[config.mk]
export PLATFORM = asap7
export DESIGN_NAME = tico_ctsync_filt_flat
export DESIGN_NICKNAME = d
export VERILOG_FILES = /design/src/rtl/tico_ctsync_filt_pkg.sv /design/src/rtl/tico_ctsync_filt_if.sv /design/src/rtl/tico_ctsync_filt_ch.sv /design/src/rtl/tico_ctsync_filt.sv /design/src/flat_wrapper.sv
export SDC_FILE = /design/constraint.sdc
export NUM_CORES = 1
export LEC_CHECK = 0
export ABC_AREA = 1
export ABC_CLOCK_PERIOD_IN_PS = 190
export BUFFER_PORTS_ARGS = -buffer_cell BUFx2_ASAP7_75t_R
export CAP_MARGIN = 0
export CORE_AREA = 1.5 1.5 10.6 10.8
export CORNER = BC
export CTS_CLUSTER_DIAMETER = 15
export DETAILED_ROUTE_END_ITERATION = 7
export DIE_AREA = 0 0 12.1 12.3
export PLACE_DENSITY = 0.58
export SYNTH_ARGS = -nofsm -noshare
export SYNTH_HDL_FRONTEND = slang
export SYNTH_SLANG_ARGS = --single-unit
[constraint.sdc]
# times in ps, capacitances in fF
create_clock -name clk -period 190 [get_ports clk]
set_clock_uncertainty 10 [all_clocks]
set_input_delay 9.5 -clock clk [delete_from_list [all_inputs] [get_ports clk]]
set_output_delay 9.5 -clock clk [all_outputs]
set_load 1 [all_outputs]
[src/rtl/tico_ctsync_filt_pkg.sv]
// tico_sync_pkg: shared constants and edge encoding for the control/status synchroniser.
package tico_sync_pkg;
  localparam int TICO_SYNC_MIN_STAGES = 2;
  typedef enum logic [1:0] {EDGE_NONE, EDGE_RISE, EDGE_FALL} tico_edge_e;
endpackage

[src/rtl/tico_ctsync_filt_if.sv]
// tico_ctsync_filt_if: threshold, async inputs and filtered level/edge outputs of the synchroniser.
interface tico_ctsync_filt_if #(parameter int NCH = 4, parameter int FILT_W = 4);
  logic [FILT_W-1:0] filt_thresh_i;
  logic [NCH-1:0]    data_i;
  logic [NCH-1:0]    data_o;
  logic [NCH-1:0]    rise_o;
  logic [NCH-1:0]    fall_o;
  modport master (output filt_thresh_i, data_i, input data_o, rise_o, fall_o);
  modport slave  (input filt_thresh_i, data_i, output data_o, rise_o, fall_o);
endinterface

[src/rtl/tico_ctsync_filt_ch.sv]
// tico_ctsync_filt_ch: one channel -- flop chain, persistence counter and registered edge pulse.
module tico_ctsync_filt_ch
  import tico_sync_pkg::*;
#(
  parameter int   STAGES  = 2,
  parameter int   FILT_W  = 4,
  parameter logic RST_VAL = 1'b0
) (
  input  logic              clk,
  input  logic              rst,
  input  logic [FILT_W-1:0] i_thresh,
  input  logic              i_data,
  output logic              o_data,
  output logic              o_rise,
  output logic              o_fall
);
  (* ASYNC_REG = "TRUE" *) logic [STAGES-1:0] r_sync;
  logic [FILT_W-1:0] r_cnt;
  logic              r_data;
  tico_edge_e        r_edge;
  logic              w_sy, w_mism, w_flip;
  assign w_sy   = r_sync[STAGES-1];
  assign w_mism = w_sy != r_data;
  assign w_flip = w_mism && (r_cnt >= i_thresh);
  always_ff @(posedge clk) begin
    if (rst) begin
      r_sync <= {STAGES{RST_VAL}};
      r_cnt  <= '0;
      r_data <= RST_VAL;
      r_edge <= EDGE_NONE;
    end else begin
      r_sync <= {r_sync[STAGES-2:0], i_data};
      r_cnt  <= (w_mism && !w_flip) ? r_cnt + 1'b1 : '0;
      r_data <= w_flip ? w_sy : r_data;
      r_edge <= !w_flip ? EDGE_NONE : w_sy ? EDGE_RISE : EDGE_FALL;
    end
  end
  assign o_data = r_data;
  assign o_rise = r_edge == EDGE_RISE;
  assign o_fall = r_edge == EDGE_FALL;
endmodule

[src/rtl/tico_ctsync_filt.sv]
// tico_ctsync_filt: NCH independent synchroniser+glitch-filter channels sharing one threshold.
module tico_ctsync_filt
  import tico_sync_pkg::*;
#(
  parameter int             NCH     = 4,
  parameter int             STAGES  = 2,
  parameter int             FILT_W  = 4,
  parameter logic [NCH-1:0] RST_VAL = '0
) (
  input logic              clk,
  input logic              rst,
  tico_ctsync_filt_if.slave bus
);
  if (STAGES < TICO_SYNC_MIN_STAGES || FILT_W < 1) begin : g_bad_param
    $error("tico_ctsync_filt: STAGES must be >= 2 and FILT_W >= 1");
  end
  for (genvar c = 0; c < NCH; c++) begin : g_ch
    tico_ctsync_filt_ch #(.STAGES(STAGES), .FILT_W(FILT_W), .RST_VAL(RST_VAL[c])) u_ch (
      .clk      (clk),
      .rst      (rst),
      .i_thresh (bus.filt_thresh_i),
      .i_data   (bus.data_i[c]),
      .o_data   (bus.data_o[c]),
      .o_rise   (bus.rise_o[c]),
      .o_fall   (bus.fall_o[c])
    );
  end
endmodule

[src/flat_wrapper.sv]
// flat-port wrapper written by rule: the top's interface ports become plain ports
module tico_ctsync_filt_flat import tico_sync_pkg::*;
#(
  parameter int             NCH     = 4,
  parameter int             STAGES  = 2,
  parameter int             FILT_W  = 4,
  parameter logic [NCH-1:0] RST_VAL = '0
)
  (clk, rst, bus_filt_thresh_i, bus_data_i, bus_data_o, bus_rise_o, bus_fall_o);
  tico_ctsync_filt_if #(.NCH(NCH), .FILT_W(FILT_W)) bus_i ();
  input logic clk;
  input logic rst;
  input wire logic [$bits(bus_i.filt_thresh_i)-1:0] bus_filt_thresh_i;
  input wire logic [$bits(bus_i.data_i)-1:0] bus_data_i;
  output wire logic [$bits(bus_i.data_o)-1:0] bus_data_o;
  output wire logic [$bits(bus_i.rise_o)-1:0] bus_rise_o;
  output wire logic [$bits(bus_i.fall_o)-1:0] bus_fall_o;
  assign bus_i.filt_thresh_i = bus_filt_thresh_i;
  assign bus_i.data_i = bus_data_i;
  assign bus_data_o = bus_i.data_o;
  assign bus_rise_o = bus_i.rise_o;
  assign bus_fall_o = bus_i.fall_o;
  tico_ctsync_filt #(.NCH(NCH), .STAGES(STAGES), .FILT_W(FILT_W), .RST_VAL(RST_VAL)) u_core (.clk(clk), .rst(rst), .bus(bus_i));
endmodule
==> parameters.txt, run 1 <==
Parameter                              Value

Setup path
  Cell chain of the critical path    XNOR2x1 -> NOR2x1 -> AOI21x1 -> NAND2x2 -> NOR2x1
  Critical path arrival    181 ps
  Worst Reg2Reg Path Length in Cells    5
  Register-to-register path setup slack    32 ps
  Critical R2R Launch    u_core.g_ch[0].u_ch.r_cnt[3]
  Number of stages on the worst setup path    5
  Critical path buffers and inverters    0
  End of the worst register-to-register path    u_core.g_ch[0].u_ch.r_cnt[0]
  Category of the worst setup path capture point    register
  Most frequent cell on the critical path    NOR2x1_ASAP7_75t_R
  Worst setup path startpoint    u_core.g_ch[0].u_ch.r_cnt[3]
  Data required time at the worst endpoint    213 ps
  Nature of the critical path startpoint    register
  Category of cells accounting for the largest share of critical-path delay    flip-flops
  Critical-path top delay cell    DFFHQNx1_ASAP7_75t_R
  Capturing element of the worst setup path    u_core.g_ch[0].u_ch.r_cnt[0]
  Critical path's largest stage delay    53 ps
  Setup Crit Path Kind    reg2reg
  Top fanout value on the critical path    5

Logic synthesis
  Post-synthesis instance area    27.8 um2
  Net count after synthesis    235
  Synth Warn #    1
  Number of storage elements in the synthesis netlist    36
  Syn avg cell area    0.124 um2
  Part of the Yosys area used for sequential elements    0.378
  Post-synthesis cell count    225
  Number of different library cells in the post-synthesis netlist    21

Clock network
  Buffer levels on the longest clock path    2
  Number of buffers inserted during clock tree synthesis    5
  Clock root buffer    BUFx2_ASAP7_75t_R
  Worst skew pair latency    39 ps
  Number of H-tree branching levels    2
  Clock Sink Count    36
  Post-cts gate resize count    0
  TritonCTS clock tree    built
  Clock-pin slew on the worst setup and hold paths    27 ps

Finish
  Share of cells above drive strength 1    0.396
  Final cell count without fillers    323
  Post-layout utilization of the core    0.388
  Syn-to-layout area delta    16.3%
  # diodes    0
  Fill count    418
  Nets    264

Drt
  DRC violation count after routing    0
  M4 WL post-DR    18 um
  Count of nets left with antenna violations after detail routing    0
  Ratio of routed vias to standard cells    4.76
  Final Routed Wirelength    372 um
  Sum of M3 wire segment lengths after detailed routing    181 um
  First DRT Iteration DRCs    24
  Number of detailed-routing iterations run before antenna repair    2
  Wirelength per Cell    1.15 um
  Vias after detailed routing    1536
  Length of routed wiring on M2    152 um
  Top layer reached by signal wires    M5

Die
  Die Y-Extent    12.3 um
  Starting density of the core    0.334
  Total number of placement rows    34
  Die span in x    12.1 um
  DIE AREA    149 um2
  IO Count    22
  Floorplan Core Area    83.3 um2

Power and ir drop
  Sw Pwr    0.145 mW
  Total internal power    0.469 mW
  Switching part of the total    0.237
  Share of power burned in registers    0.481
  Gate power share    0.114
  Worst IR drop on VDD    3.95 mV
  Cell Pwr Density    19000 nW/um2
  Clock group share of total power    0.405
  Leakage power total    20.0 nW

Placed design
  Port Buffers    21
  Placed cell count    299
  GP Congestion    0.513
  Pre-CTS setup slack    30.4 ps
  Sum of net half-perimeters after detailed placement    299 um

STA
  Worst slew pin tran    49.5 ps
  Post-route setup TNS    0 ps
  Number of pins with negative max-slew slack in the final report    0
  Final setup margin    32.1 ps
  Max_slew headroom    0.845
  RSZ-0062 raised after global routing    no
  Endpoints failing hold    0
  # setup viols final    0
  Final worst hold slack    4.22 ps
  Final Critical Period    158 ps
  FMAX    6330 MHz
  Final clock period utilization by the worst path    0.831

Job
  Number of violations of the max-capacitance limit    0

GRT
  Wire length of the first global-routing pass    624 um
  Via count of the first global-routing pass    1498
  Maximum number of pins on one net before global-route repair    13
  Total track usage    0.0326
  Overflow after GRT    0

Run status
  Outcome    completed

Worst hold path
  HP Class    in2reg
[worst min path at each step]
stage	startpoint	end	slack [ps]	cells past startpoint
after floorplan	rst	u_core.g_ch[0].u_ch.r_sync[1]	-5	1
after global placement	bus_data_i[1]	u_core.g_ch[1].u_ch.r_sync[0]	13	2
after detailed placement	bus_data_i[0]	u_core.g_ch[0].u_ch.r_sync[0]	13	2
after CTS	bus_data_i[1]	u_core.g_ch[1].u_ch.r_sync[0]	3	5
after global routing	bus_data_i[0]	u_core.g_ch[0].u_ch.r_sync[0]	2	5
final	bus_data_i[1]	u_core.g_ch[1].u_ch.r_sync[0]	4	5
[worst min-delay path: stages]
cell,delay [ps]
BUFx2_ASAP7_75t_R,10
BUFx2_ASAP7_75t_R,12
BUFx2_ASAP7_75t_R,12
AND2x2_ASAP7_75t_R,12
BUFx2_ASAP7_75t_R,12
[cells in the mapped netlist (all sizes together)]
cell type  number  area share
OAI21          10       0.042
NOR3            4       0.023
AND3            4       0.013
INV            40       0.066
NAND2          16       0.057
XOR2            5       0.029
BUF            15       0.045
AOI21           8       0.034
AO21            3      0.0094
AND2           28       0.088
XNOR2          12       0.071
DFFHQN         36        0.38
OA21            6       0.022
NOR2           38        0.12
[per-stage QoR]
stage | total power, mW | instance area [um2]
after floorplan | 0.363 | 27.8
after CTS | 0.619 | 32.3
final | 0.615 | 32.3
after global routing | 0.631 | 32.3
after global placement | 0.371 | 30.1
after detailed placement | 0.371 | 30.1
[power groups by stage]
stage               registers, mW  logic, mW  clock network (mW)
floorplan                   0.306     0.0567                   0
global placement            0.307     0.0637                   0
detailed placement          0.307     0.0639                   0
CTS                         0.296     0.0710               0.252
global route                0.296     0.0735               0.261
finish                      0.296     0.0702               0.249
[timing repair]
| item | 4_1_cts | 5_1_grt |
|---|---|---|
| setup buffers | 0 | 0 |
| hold endpoints to repair | 12 | 0 |
| hold buffers | 16 | 0 |
[metal layers]
layer / up-vias / global-route usage
M3: 33 / 0.0671
M7: - / 0
M5: 0 / 0.0125
M1: 706 / -
M2: 780 / 0.0620
M6: 0 / 0
M4: 17 / 0.0172
[cell type report]
cell class	count	area, um2	share of cell area
inverters	40	1.84	0.0568
flip-flops and latches	36	10.5	0.325
clock buffers	7	1.04	0.0320
well taps	68	1.98	0.0613
clock inverters	1	0.0729	0.00225
repair buffers	37	2.70	0.0834
multi-input cells	134	14.2	0.440
[layout by cell type (no fill, tap or decap), types with 6 or more instances in the layout]
master                Yosys  final
NOR2x1_ASAP7_75t_R       36     36
AOI21x1_ASAP7_75t_R       8      8
AND2x2_ASAP7_75t_R       28     28
INVx1_ASAP7_75t_R        36     36
DFFHQNx1_ASAP7_75t_R     36     36
OAI21x1_ASAP7_75t_R      10     10
BUFx2_ASAP7_75t_R        12     42
OA21x2_ASAP7_75t_R        6      6
XNOR2x2_ASAP7_75t_R       8      8
NAND2x1_ASAP7_75t_R      13     13
[sequential cells by signal, indices dropped and copies added, names as in the netlist]
register                 count
u_core.g_ch.u_ch.o_data      4
u_core.g_ch.u_ch.r_cnt      16
u_core.g_ch.u_ch.r_edge      8
u_core.g_ch.u_ch.r_sync      8
[cell families (layout without fill, tap and decap cells)]
kind of cell,Yosys count,after routing,share of synthesized area
buffers and inverters,55,85,0.111
DFF,36,36,0.378
and+or+nand+nor,90,90,0.304
xor gates and xnor gates,17,17,0.100
AOI/OAI and AO/OA,27,27,0.107
Note: power is estimated with default switching activity, not from simulation.
==> run 2, diff against run 1 <==
--- a/config.mk
+++ b/config.mk
@@ -6,7 +6,7 @@
 export NUM_CORES = 1
 export LEC_CHECK = 0
 export ABC_AREA = 1
-export ABC_CLOCK_PERIOD_IN_PS = 190
+export ABC_CLOCK_PERIOD_IN_PS = 131
 export BUFFER_PORTS_ARGS = -buffer_cell BUFx2_ASAP7_75t_R
 export CAP_MARGIN = 0
 export CORE_AREA = 1.5 1.5 10.6 10.8
@@ -14,7 +14,7 @@
 export CTS_CLUSTER_DIAMETER = 15
 export DETAILED_ROUTE_END_ITERATION = 7
 export DIE_AREA = 0 0 12.1 12.3
-export PLACE_DENSITY = 0.58
+export PLACE_DENSITY = 0.6
 export SYNTH_ARGS = -nofsm -noshare
 export SYNTH_HDL_FRONTEND = slang
 export SYNTH_SLANG_ARGS = --single-unit
==> constraint.sdc (replaced) <==
# times in ps, capacitances in fF
create_clock -name clk -period 131 [get_ports clk]
set_clock_uncertainty 10 [all_clocks]
set_input_delay 6.55 -clock clk [delete_from_list [all_inputs] [get_ports clk]]
set_output_delay 6.55 -clock clk [all_outputs]
set_load 1 [all_outputs]
==> run 2 against run 1 <==
Net effect: the flow now finishes with violations (setup timing); clock power increased by 31%; design area increased by 9.6%; critical path depth increased by 1; register-to-register slack got worse by 49 ps; sequential share of layout area decreased by 2.9 points; global-route usage increased by 0.21 points; hold slack got worse by 2.4 ps; largest cell class unchanged.
==> parameters.txt, run 2 (synthesized netlist as in run 1, its figures left out) <==
Parameter                              Value

Clock network
  Buffer levels on the longest clock path    2
  Clock Sink Count    36
  Number of H-tree branching levels    2
  Clock-pin slew on the worst setup and hold paths    26 ps
  Number of buffers inserted during clock tree synthesis    5
  TritonCTS clock tree    built
  Worst skew pair latency    38 ps
  Clock root buffer    BUFx2_ASAP7_75t_R

STA
  Final clock period utilization by the worst path    1.13
  Final setup margin    -17.0 ps
  # setup viols final    31
  Max_slew headroom    0.866
  Number of pins with negative max-slew slack in the final report    0
  Final Critical Period    148 ps
  Worst slew pin tran    42.7 ps
  FMAX    6760 MHz
  RSZ-0062 raised after global routing    yes
  Endpoints failing hold    0

Drt
  First DRT Iteration DRCs    10
  Wirelength per Cell    1.08 um
  DRC violation count after routing    0
  Ratio of routed vias to standard cells    4.67
  Final Routed Wirelength    387 um
  Count of nets left with antenna violations after detail routing    0
  Number of detailed-routing iterations run before antenna repair    3
  Vias after detailed routing    1671

Run status
  Outcome    complete, but fails checks
  Violated checks    setup timing

Setup path
  Register-to-register path setup slack    -17 ps
  End of the worst register-to-register path    u_core.g_ch[2].u_ch.r_cnt[1]
  Nature of the critical path startpoint    register
  Data required time at the worst endpoint    151 ps
  Setup Crit Path Kind    reg2reg
  Critical path arrival    168 ps
  Worst Reg2Reg Path Length in Cells    6
  Category of the worst setup path capture point    register
  Top fanout value on the critical path    5
  Critical R2R Launch    u_core.g_ch[2].u_ch.r_cnt[3]

Placed design
  Sum of net half-perimeters after detailed placement    320 um
  GP Congestion    0.514
  Pre-CTS setup slack    -20.9 ps
  Port Buffers    21
  Placed cell count    330

Die
  IO Count    22
  Floorplan Core Area    83.3 um2
  Die Y-Extent    12.3 um
  Die span in x    12.1 um
  DIE AREA    149 um2
  Starting density of the core    0.334
  Total number of placement rows    34

Finish
  Registers with the most flip-flops    u_core.g_ch.u_ch.r_cnt: 16 flops, u_core.g_ch.u_ch.r_edge: 8 flops, u_core.g_ch.u_ch.r_sync: 8 flops
  Most common cell after layout, fill and taps aside    BUFx3_ASAP7_75t_R
  Largest register FFs    16
  Fill count    438
  Commonest cells after routing, fill and taps aside    BUFx3_ASAP7_75t_R, NOR2x1_ASAP7_75t_R, DFFHQNx1_ASAP7_75t_R, INVx1_ASAP7_75t_R, BUFx2_ASAP7_75t_R
  Final cell count without fillers    358
  Syn-to-layout area delta    27.5%
  Register with the most flip-flops    u_core.g_ch.u_ch.r_cnt
  # diodes    0
  Nets    299
  Share of cells above drive strength 1    0.472

Power and ir drop
  Cell Pwr Density    24600 nW/um2
  Leakage power total    24.4 nW
  Tot Pwr    0.874 mW
  Worst IR drop on VDD    7.63 mV

GRT
  Wire length of the first global-routing pass    680 um
  Total track usage    0.0347
  GR M3 Demand/Resource    0.0688
  M4 track demand over resource    0.0164
  Maximum number of pins on one net before global-route repair    12
  GR peak layer    M2
  Overflow after GRT    0
  M2 usage    0.0710
  Via count of the first global-routing pass    1729

Worst hold path
  HP Class    in2reg
  Hold-critical path depth    5
  End point of the most critical hold path    u_core.g_ch[1].u_ch.r_sync[0]
  Worst Hold Launch    bus_data_i[1]

Job
  Number of violations of the max-capacitance limit    0
[run 2: cell count changes in the layout (fill, tap and decap cells not counted)]
cell                change
BUFx12_ASAP7_75t_R      -1
BUFx2_ASAP7_75t_R      -10
INVx2_ASAP7_75t_R       +1
INVx3_ASAP7_75t_R       -1
BUFx3_ASAP7_75t_R      +46
BUFx4f_ASAP7_75t_R      +1
INVx1_ASAP7_75t_R       -1
[run 2: area by class of cell]
type                            instances  area (um2)  share of cell area
Timing Repair Buffer                   72        5.92               0.167
Multi-Input combinational cell        134        14.2               0.401
Inverter                               40        1.85              0.0522
Sequential cell                        36        10.5               0.296
Clock buffer                            8       0.991              0.0280
Tap cell                               68        1.98              0.0559
[run 2: worst max-delay path by stage]
stage                     slack (ps)                      endpoint  depth (start not counted)                          from
after floorplan                  -18    u_core.g_ch[0].u_ch.o_data                          5  u_core.g_ch[0].u_ch.r_cnt[3]
after detailed placement         -21    u_core.g_ch[0].u_ch.o_data                          5  u_core.g_ch[0].u_ch.r_cnt[3]
after CTS                        -18  u_core.g_ch[2].u_ch.r_cnt[1]                          6  u_core.g_ch[2].u_ch.r_cnt[3]
after global placement           -20    u_core.g_ch[0].u_ch.o_data                          5  u_core.g_ch[0].u_ch.r_cnt[2]
final                            -17  u_core.g_ch[2].u_ch.r_cnt[1]                          6  u_core.g_ch[2].u_ch.r_cnt[3]
after global routing             -23  u_core.g_ch[2].u_ch.r_cnt[1]                          6  u_core.g_ch[2].u_ch.r_cnt[3]
[run 2: critical path, stage by stage (launching register included)]
cell                  delay (ps)
DFFHQNx1_ASAP7_75t_R          48
INVx1_ASAP7_75t_R             13
NAND2x1_ASAP7_75t_R           11
AOI21x1_ASAP7_75t_R           10
AOI21x1_ASAP7_75t_R           21
NAND2x1_ASAP7_75t_R           16
NOR2x1_ASAP7_75t_R             9
[run 2: per-stage QoR]
stage	TNS, ps	util	hold WS (ps)	area (um2)
global placement	-416	0.394	10.3	32.8
detailed placement	-449	0.394	10.4	32.8
global route	-579	0.426	0.234	35.5
finish	-357	0.426	1.83	35.5
CTS	-391	0.422	0.432	35.1
floorplan	-311	-	-8.24	27.8
[run 2: report_power, final]
part           total (mW)  internal [mW]  switching [mW]  leakage, nW
sequential          0.427          0.421         0.00592         5.90
clock               0.327          0.181           0.146        0.805
combinational       0.120         0.0636          0.0561         17.7
total               0.874          0.666           0.208         24.4
[run 2: routing by layer]
metal  vias up  wire (um)
M6           0          0
M4          15         20
M5           0         19
M2         845        167
M7           -          0
M1         777          -
M3          34        179
[run 2: repair_timing]
item | in CTS | in global routing
pin swaps | 19 | 13
hold endpoints to repair | 12 | 1
hold buffers | 14 | 1
setup buffers | 3 | 2
resized for setup | 4 | 7
setup endpoints to repair | 32 | 38
==> run 3, diff against run 2 <==
--- a/config.mk
+++ b/config.mk
@@ -5,15 +5,14 @@
 export SDC_FILE = /design/constraint.sdc
 export NUM_CORES = 1
 export LEC_CHECK = 0
-export ABC_AREA = 1
 export ABC_CLOCK_PERIOD_IN_PS = 131
 export BUFFER_PORTS_ARGS = -buffer_cell BUFx2_ASAP7_75t_R
 export CAP_MARGIN = 0
-export CORE_AREA = 1.5 1.5 10.6 10.8
+export CORE_AREA = 1.5 1.5 10 10.2
 export CORNER = BC
 export CTS_CLUSTER_DIAMETER = 15
 export DETAILED_ROUTE_END_ITERATION = 7
-export DIE_AREA = 0 0 12.1 12.3
+export DIE_AREA = 0 0 11.5 11.7
 export PLACE_DENSITY = 0.6
 export SYNTH_ARGS = -nofsm -noshare
 export SYNTH_HDL_FRONTEND = slang
==> run 3 against run 2 <==
Net effect: critical path type unchanged; design area fell by 12%; hold slack better by 0.87 ps; register-to-register slack worse by 9.7 ps; the run still ends with setup timing unresolved; worst setup slack worse by 9.7 ps; sequential share of layout area up 4.1 points.
==> parameters.txt, run 3 <==
Parameter                              Value

Power and ir drop
  Cell Pwr Density    27200 nW/um2
  Clock group share of total power    0.381
  Gate power share    0.115
  Worst IR drop on VDD    10.3 mV
  Share of power burned in registers    0.504
  Tot Pwr    0.847 mW
  Sw Pwr    0.186 mW
  Total internal power    0.661 mW
  Switching part of the total    0.219
  Leakage power total    21.9 nW

Worst hold path
  Hold-critical path depth    5
  End point of the most critical hold path    u_core.g_ch[2].u_ch.r_sync[0]
  Worst Hold Launch    bus_data_i[2]
  HP Class    in2reg

Finish
  Commonest cells after routing, fill and taps aside    BUFx3_ASAP7_75t_R, DFFHQNx1_ASAP7_75t_R, BUFx2_ASAP7_75t_R, AND2x2_ASAP7_75t_R, XOR2x2_ASAP7_75t_R
  Final cell count without fillers    291
  Sequential Area    10.5 um2
  Post-layout utilization of the core    0.439
  Area used by multi-input combinational logic    11.7 um2
  Nets    238
  Registers with the most flip-flops    u_core.g_ch.u_ch.r_cnt: 16 flops, u_core.g_ch.u_ch.r_edge: 8 flops, u_core.g_ch.u_ch.r_sync: 8 flops
  Most common cell after layout, fill and taps aside    BUFx3_ASAP7_75t_R
  Share of cells above drive strength 1    0.620
  Largest register FFs    16
  Fill count    378
  Register with the most flip-flops    u_core.g_ch.u_ch.r_cnt
  Syn-to-layout area delta    28.7%
  # diodes    0

Logic synthesis
  Async S/R FF share, synth    0
  Post-synthesis instance area    24.2 um2
  Most frequent cells after synthesis    DFFHQNx1_ASAP7_75t_R, AND2x2_ASAP7_75t_R, BUFx2_ASAP7_75t_R
  Top_reg_cell synth    DFFHQNx1_ASAP7_75t_R
  Syn avg cell area    0.142 um2
  Part of the Yosys area used for sequential elements    0.433
  Most area-hungry cell type in the Yosys netlist    DFFHQNx1_ASAP7_75t_R
  Post-synthesis cell count    171
  Yosys top cell area share    0.433
  Number of storage elements in the synthesis netlist    36
  Number of different library cells in the post-synthesis netlist    21
  Synth Warn #    1
  Library cell with the highest instance count after synthesis    DFFHQNx1_ASAP7_75t_R
  Ranking of synthesized cells by area    DFFHQNx1_ASAP7_75t_R, AND2x2_ASAP7_75t_R, XOR2x2_ASAP7_75t_R
  Net count after synthesis    181

Drt
  First DRT Iteration DRCs    19
  Count of nets left with antenna violations after detail routing    0
  Sum of M3 wire segment lengths after detailed routing    165 um
  DRC violation count after routing    0
  Ratio of routed vias to standard cells    5.35
  M4 WL post-DR    27 um
  Length of routed wiring on M2    150 um
  Vias after detailed routing    1557
  Wirelength per Cell    1.26 um
  Final Routed Wirelength    366 um
  Number of detailed-routing iterations run before antenna repair    2

STA
  Worst slew pin tran    41.9 ps
  Final setup margin    -26.7 ps
  RSZ-0062 raised after global routing    yes
  Final Critical Period    158 ps
  Number of pins with negative max-slew slack in the final report    0
  Max_slew headroom    0.869
  Final clock period utilization by the worst path    1.20
  # setup viols final    33
  Final worst hold slack    2.70 ps
  FMAX    6340 MHz
  Endpoints failing hold    0

Setup path
  Nature of the critical path startpoint    register
  Category of the worst setup path capture point    register
  End of the worst register-to-register path    u_core.g_ch[0].u_ch.r_edge[0]
  Critical path arrival    178 ps
  Data required time at the worst endpoint    152 ps
  Register-to-register path setup slack    -27 ps
  Top fanout value on the critical path    4
  Critical R2R Launch    u_core.g_ch[0].u_ch.r_cnt[2]
  Setup Crit Path Kind    reg2reg
  Worst Reg2Reg Path Length in Cells    4

Placed design
  GP Congestion    0.498
  Placed cell count    265
  Port Buffers    21
  Sum of net half-perimeters after detailed placement    283 um

GRT
  GR M3 Demand/Resource    0.0671
  Overflow after GRT    0
  Wire length of the first global-routing pass    626 um
  M2 usage    0.0733
  Maximum number of pins on one net before global-route repair    12
  Via count of the first global-routing pass    1517
  GR peak layer    M2
  M4 track demand over resource    0.0175
  Total track usage    0.0360

Clock network
  Clock-pin slew on the worst setup and hold paths    25 ps
  Number of buffers inserted during clock tree synthesis    5
  Buffer levels on the longest clock path    2
  Clock root buffer    BUFx2_ASAP7_75t_R
  Number of H-tree branching levels    2
  Worst skew pair latency    38 ps
  Clock Sink Count    36
  TritonCTS clock tree    built

Die
  IO Count    22
  Die span in x    11.5 um
  Die Y-Extent    11.7 um
  DIE AREA    135 um2
  Starting density of the core    0.341
  Total number of placement rows    31
  Floorplan Core Area    71.0 um2

Run status
  Outcome    complete, but fails checks
  Violated checks    setup timing

Job
  Number of violations of the max-capacitance limit    0
## run 3: what timing repair did
action / CTS / global route
setup buffers: 3 / 0
pin swaps: 22 / 9
hold buffers: 16 / 0
hold endpoints to repair: 11 / 0
setup endpoints to repair: 36 / 39
gates resized for setup: 10 / 4
## run 3: final cells by class
type	count	area share
well taps	62	0.0580
multi-input cells	106	0.376
clock buffers	8	0.0318
flip-flops and latches	36	0.338
repair buffers	66	0.177
inverters	13	0.0196
## run 3: routing by layer
metal | up-vias | part of all wire
M7 | - | 0
M6 | 0 | 0
M5 | 0 | 0.060
M4 | 19 | 0.074
M3 | 55 | 0.45
M2 | 825 | 0.41
M1 | 658 | -
## run 3: critical path: stages, from the launching register on
cell	delay (ps)
DFFHQNx2_ASAP7_75t_R	52
XNOR2x1_ASAP7_75t_R	18
OR4x1_ASAP7_75t_R	30
NAND2x1_ASAP7_75t_R	15
AND4x2_ASAP7_75t_R	26
## run 3: cells by family after synthesis
logic type,after synthesis,share of synthesized area
and+or+nand+nor,64,0.247
buffers and inverters,29,0.0824
xor gates and xnor gates,20,0.137
DFF,36,0.433
AOI/OAI and AO/OA,20,0.0890
adders and majority gates,2,0.0108
## run 3: worst max-delay path by stage
| stage | from | endpoint | slack [ps] | cells past startpoint |
|---|---|---|---|---|
| floorplan | u_core.g_ch[2].u_ch.r_cnt[0] | u_core.g_ch[2].u_ch.r_edge[0] | -37 | 4 |
| global placement | u_core.g_ch[2].u_ch.r_cnt[2] | u_core.g_ch[2].u_ch.r_edge[0] | -32 | 4 |
| detailed placement | u_core.g_ch[2].u_ch.r_cnt[2] | u_core.g_ch[2].u_ch.r_edge[0] | -33 | 4 |
| CTS | u_core.g_ch[0].u_ch.r_cnt[1] | u_core.g_ch[0].u_ch.r_edge[0] | -29 | 4 |
| global route | u_core.g_ch[0].u_ch.r_cnt[2] | u_core.g_ch[0].u_ch.r_edge[0] | -30 | 4 |
| finish | u_core.g_ch[0].u_ch.r_cnt[2] | u_core.g_ch[0].u_ch.r_edge[0] | -27 | 4 |
## run 3: through the flow
stage	area [um2]	setup WS, ps	setup TNS, ps
floorplan	24.3	-36.6	-804
global placement	28.6	-31.7	-752
detailed placement	28.6	-33.5	-766
CTS	31.1	-29.1	-635
global route	31.2	-30.4	-749
finish	31.2	-26.7	-599
## run 3: power by group through the flow
stage / sequential, mW / clock [mW] / combinational (mW)
after floorplan: 0.446 / 0 / 0.0602
after global placement: 0.444 / 0 / 0.0859
after detailed placement: 0.444 / 0 / 0.0863
after CTS: 0.427 / 0.329 / 0.0985
after global routing: 0.428 / 0.341 / 0.103
final: 0.427 / 0.323 / 0.0977
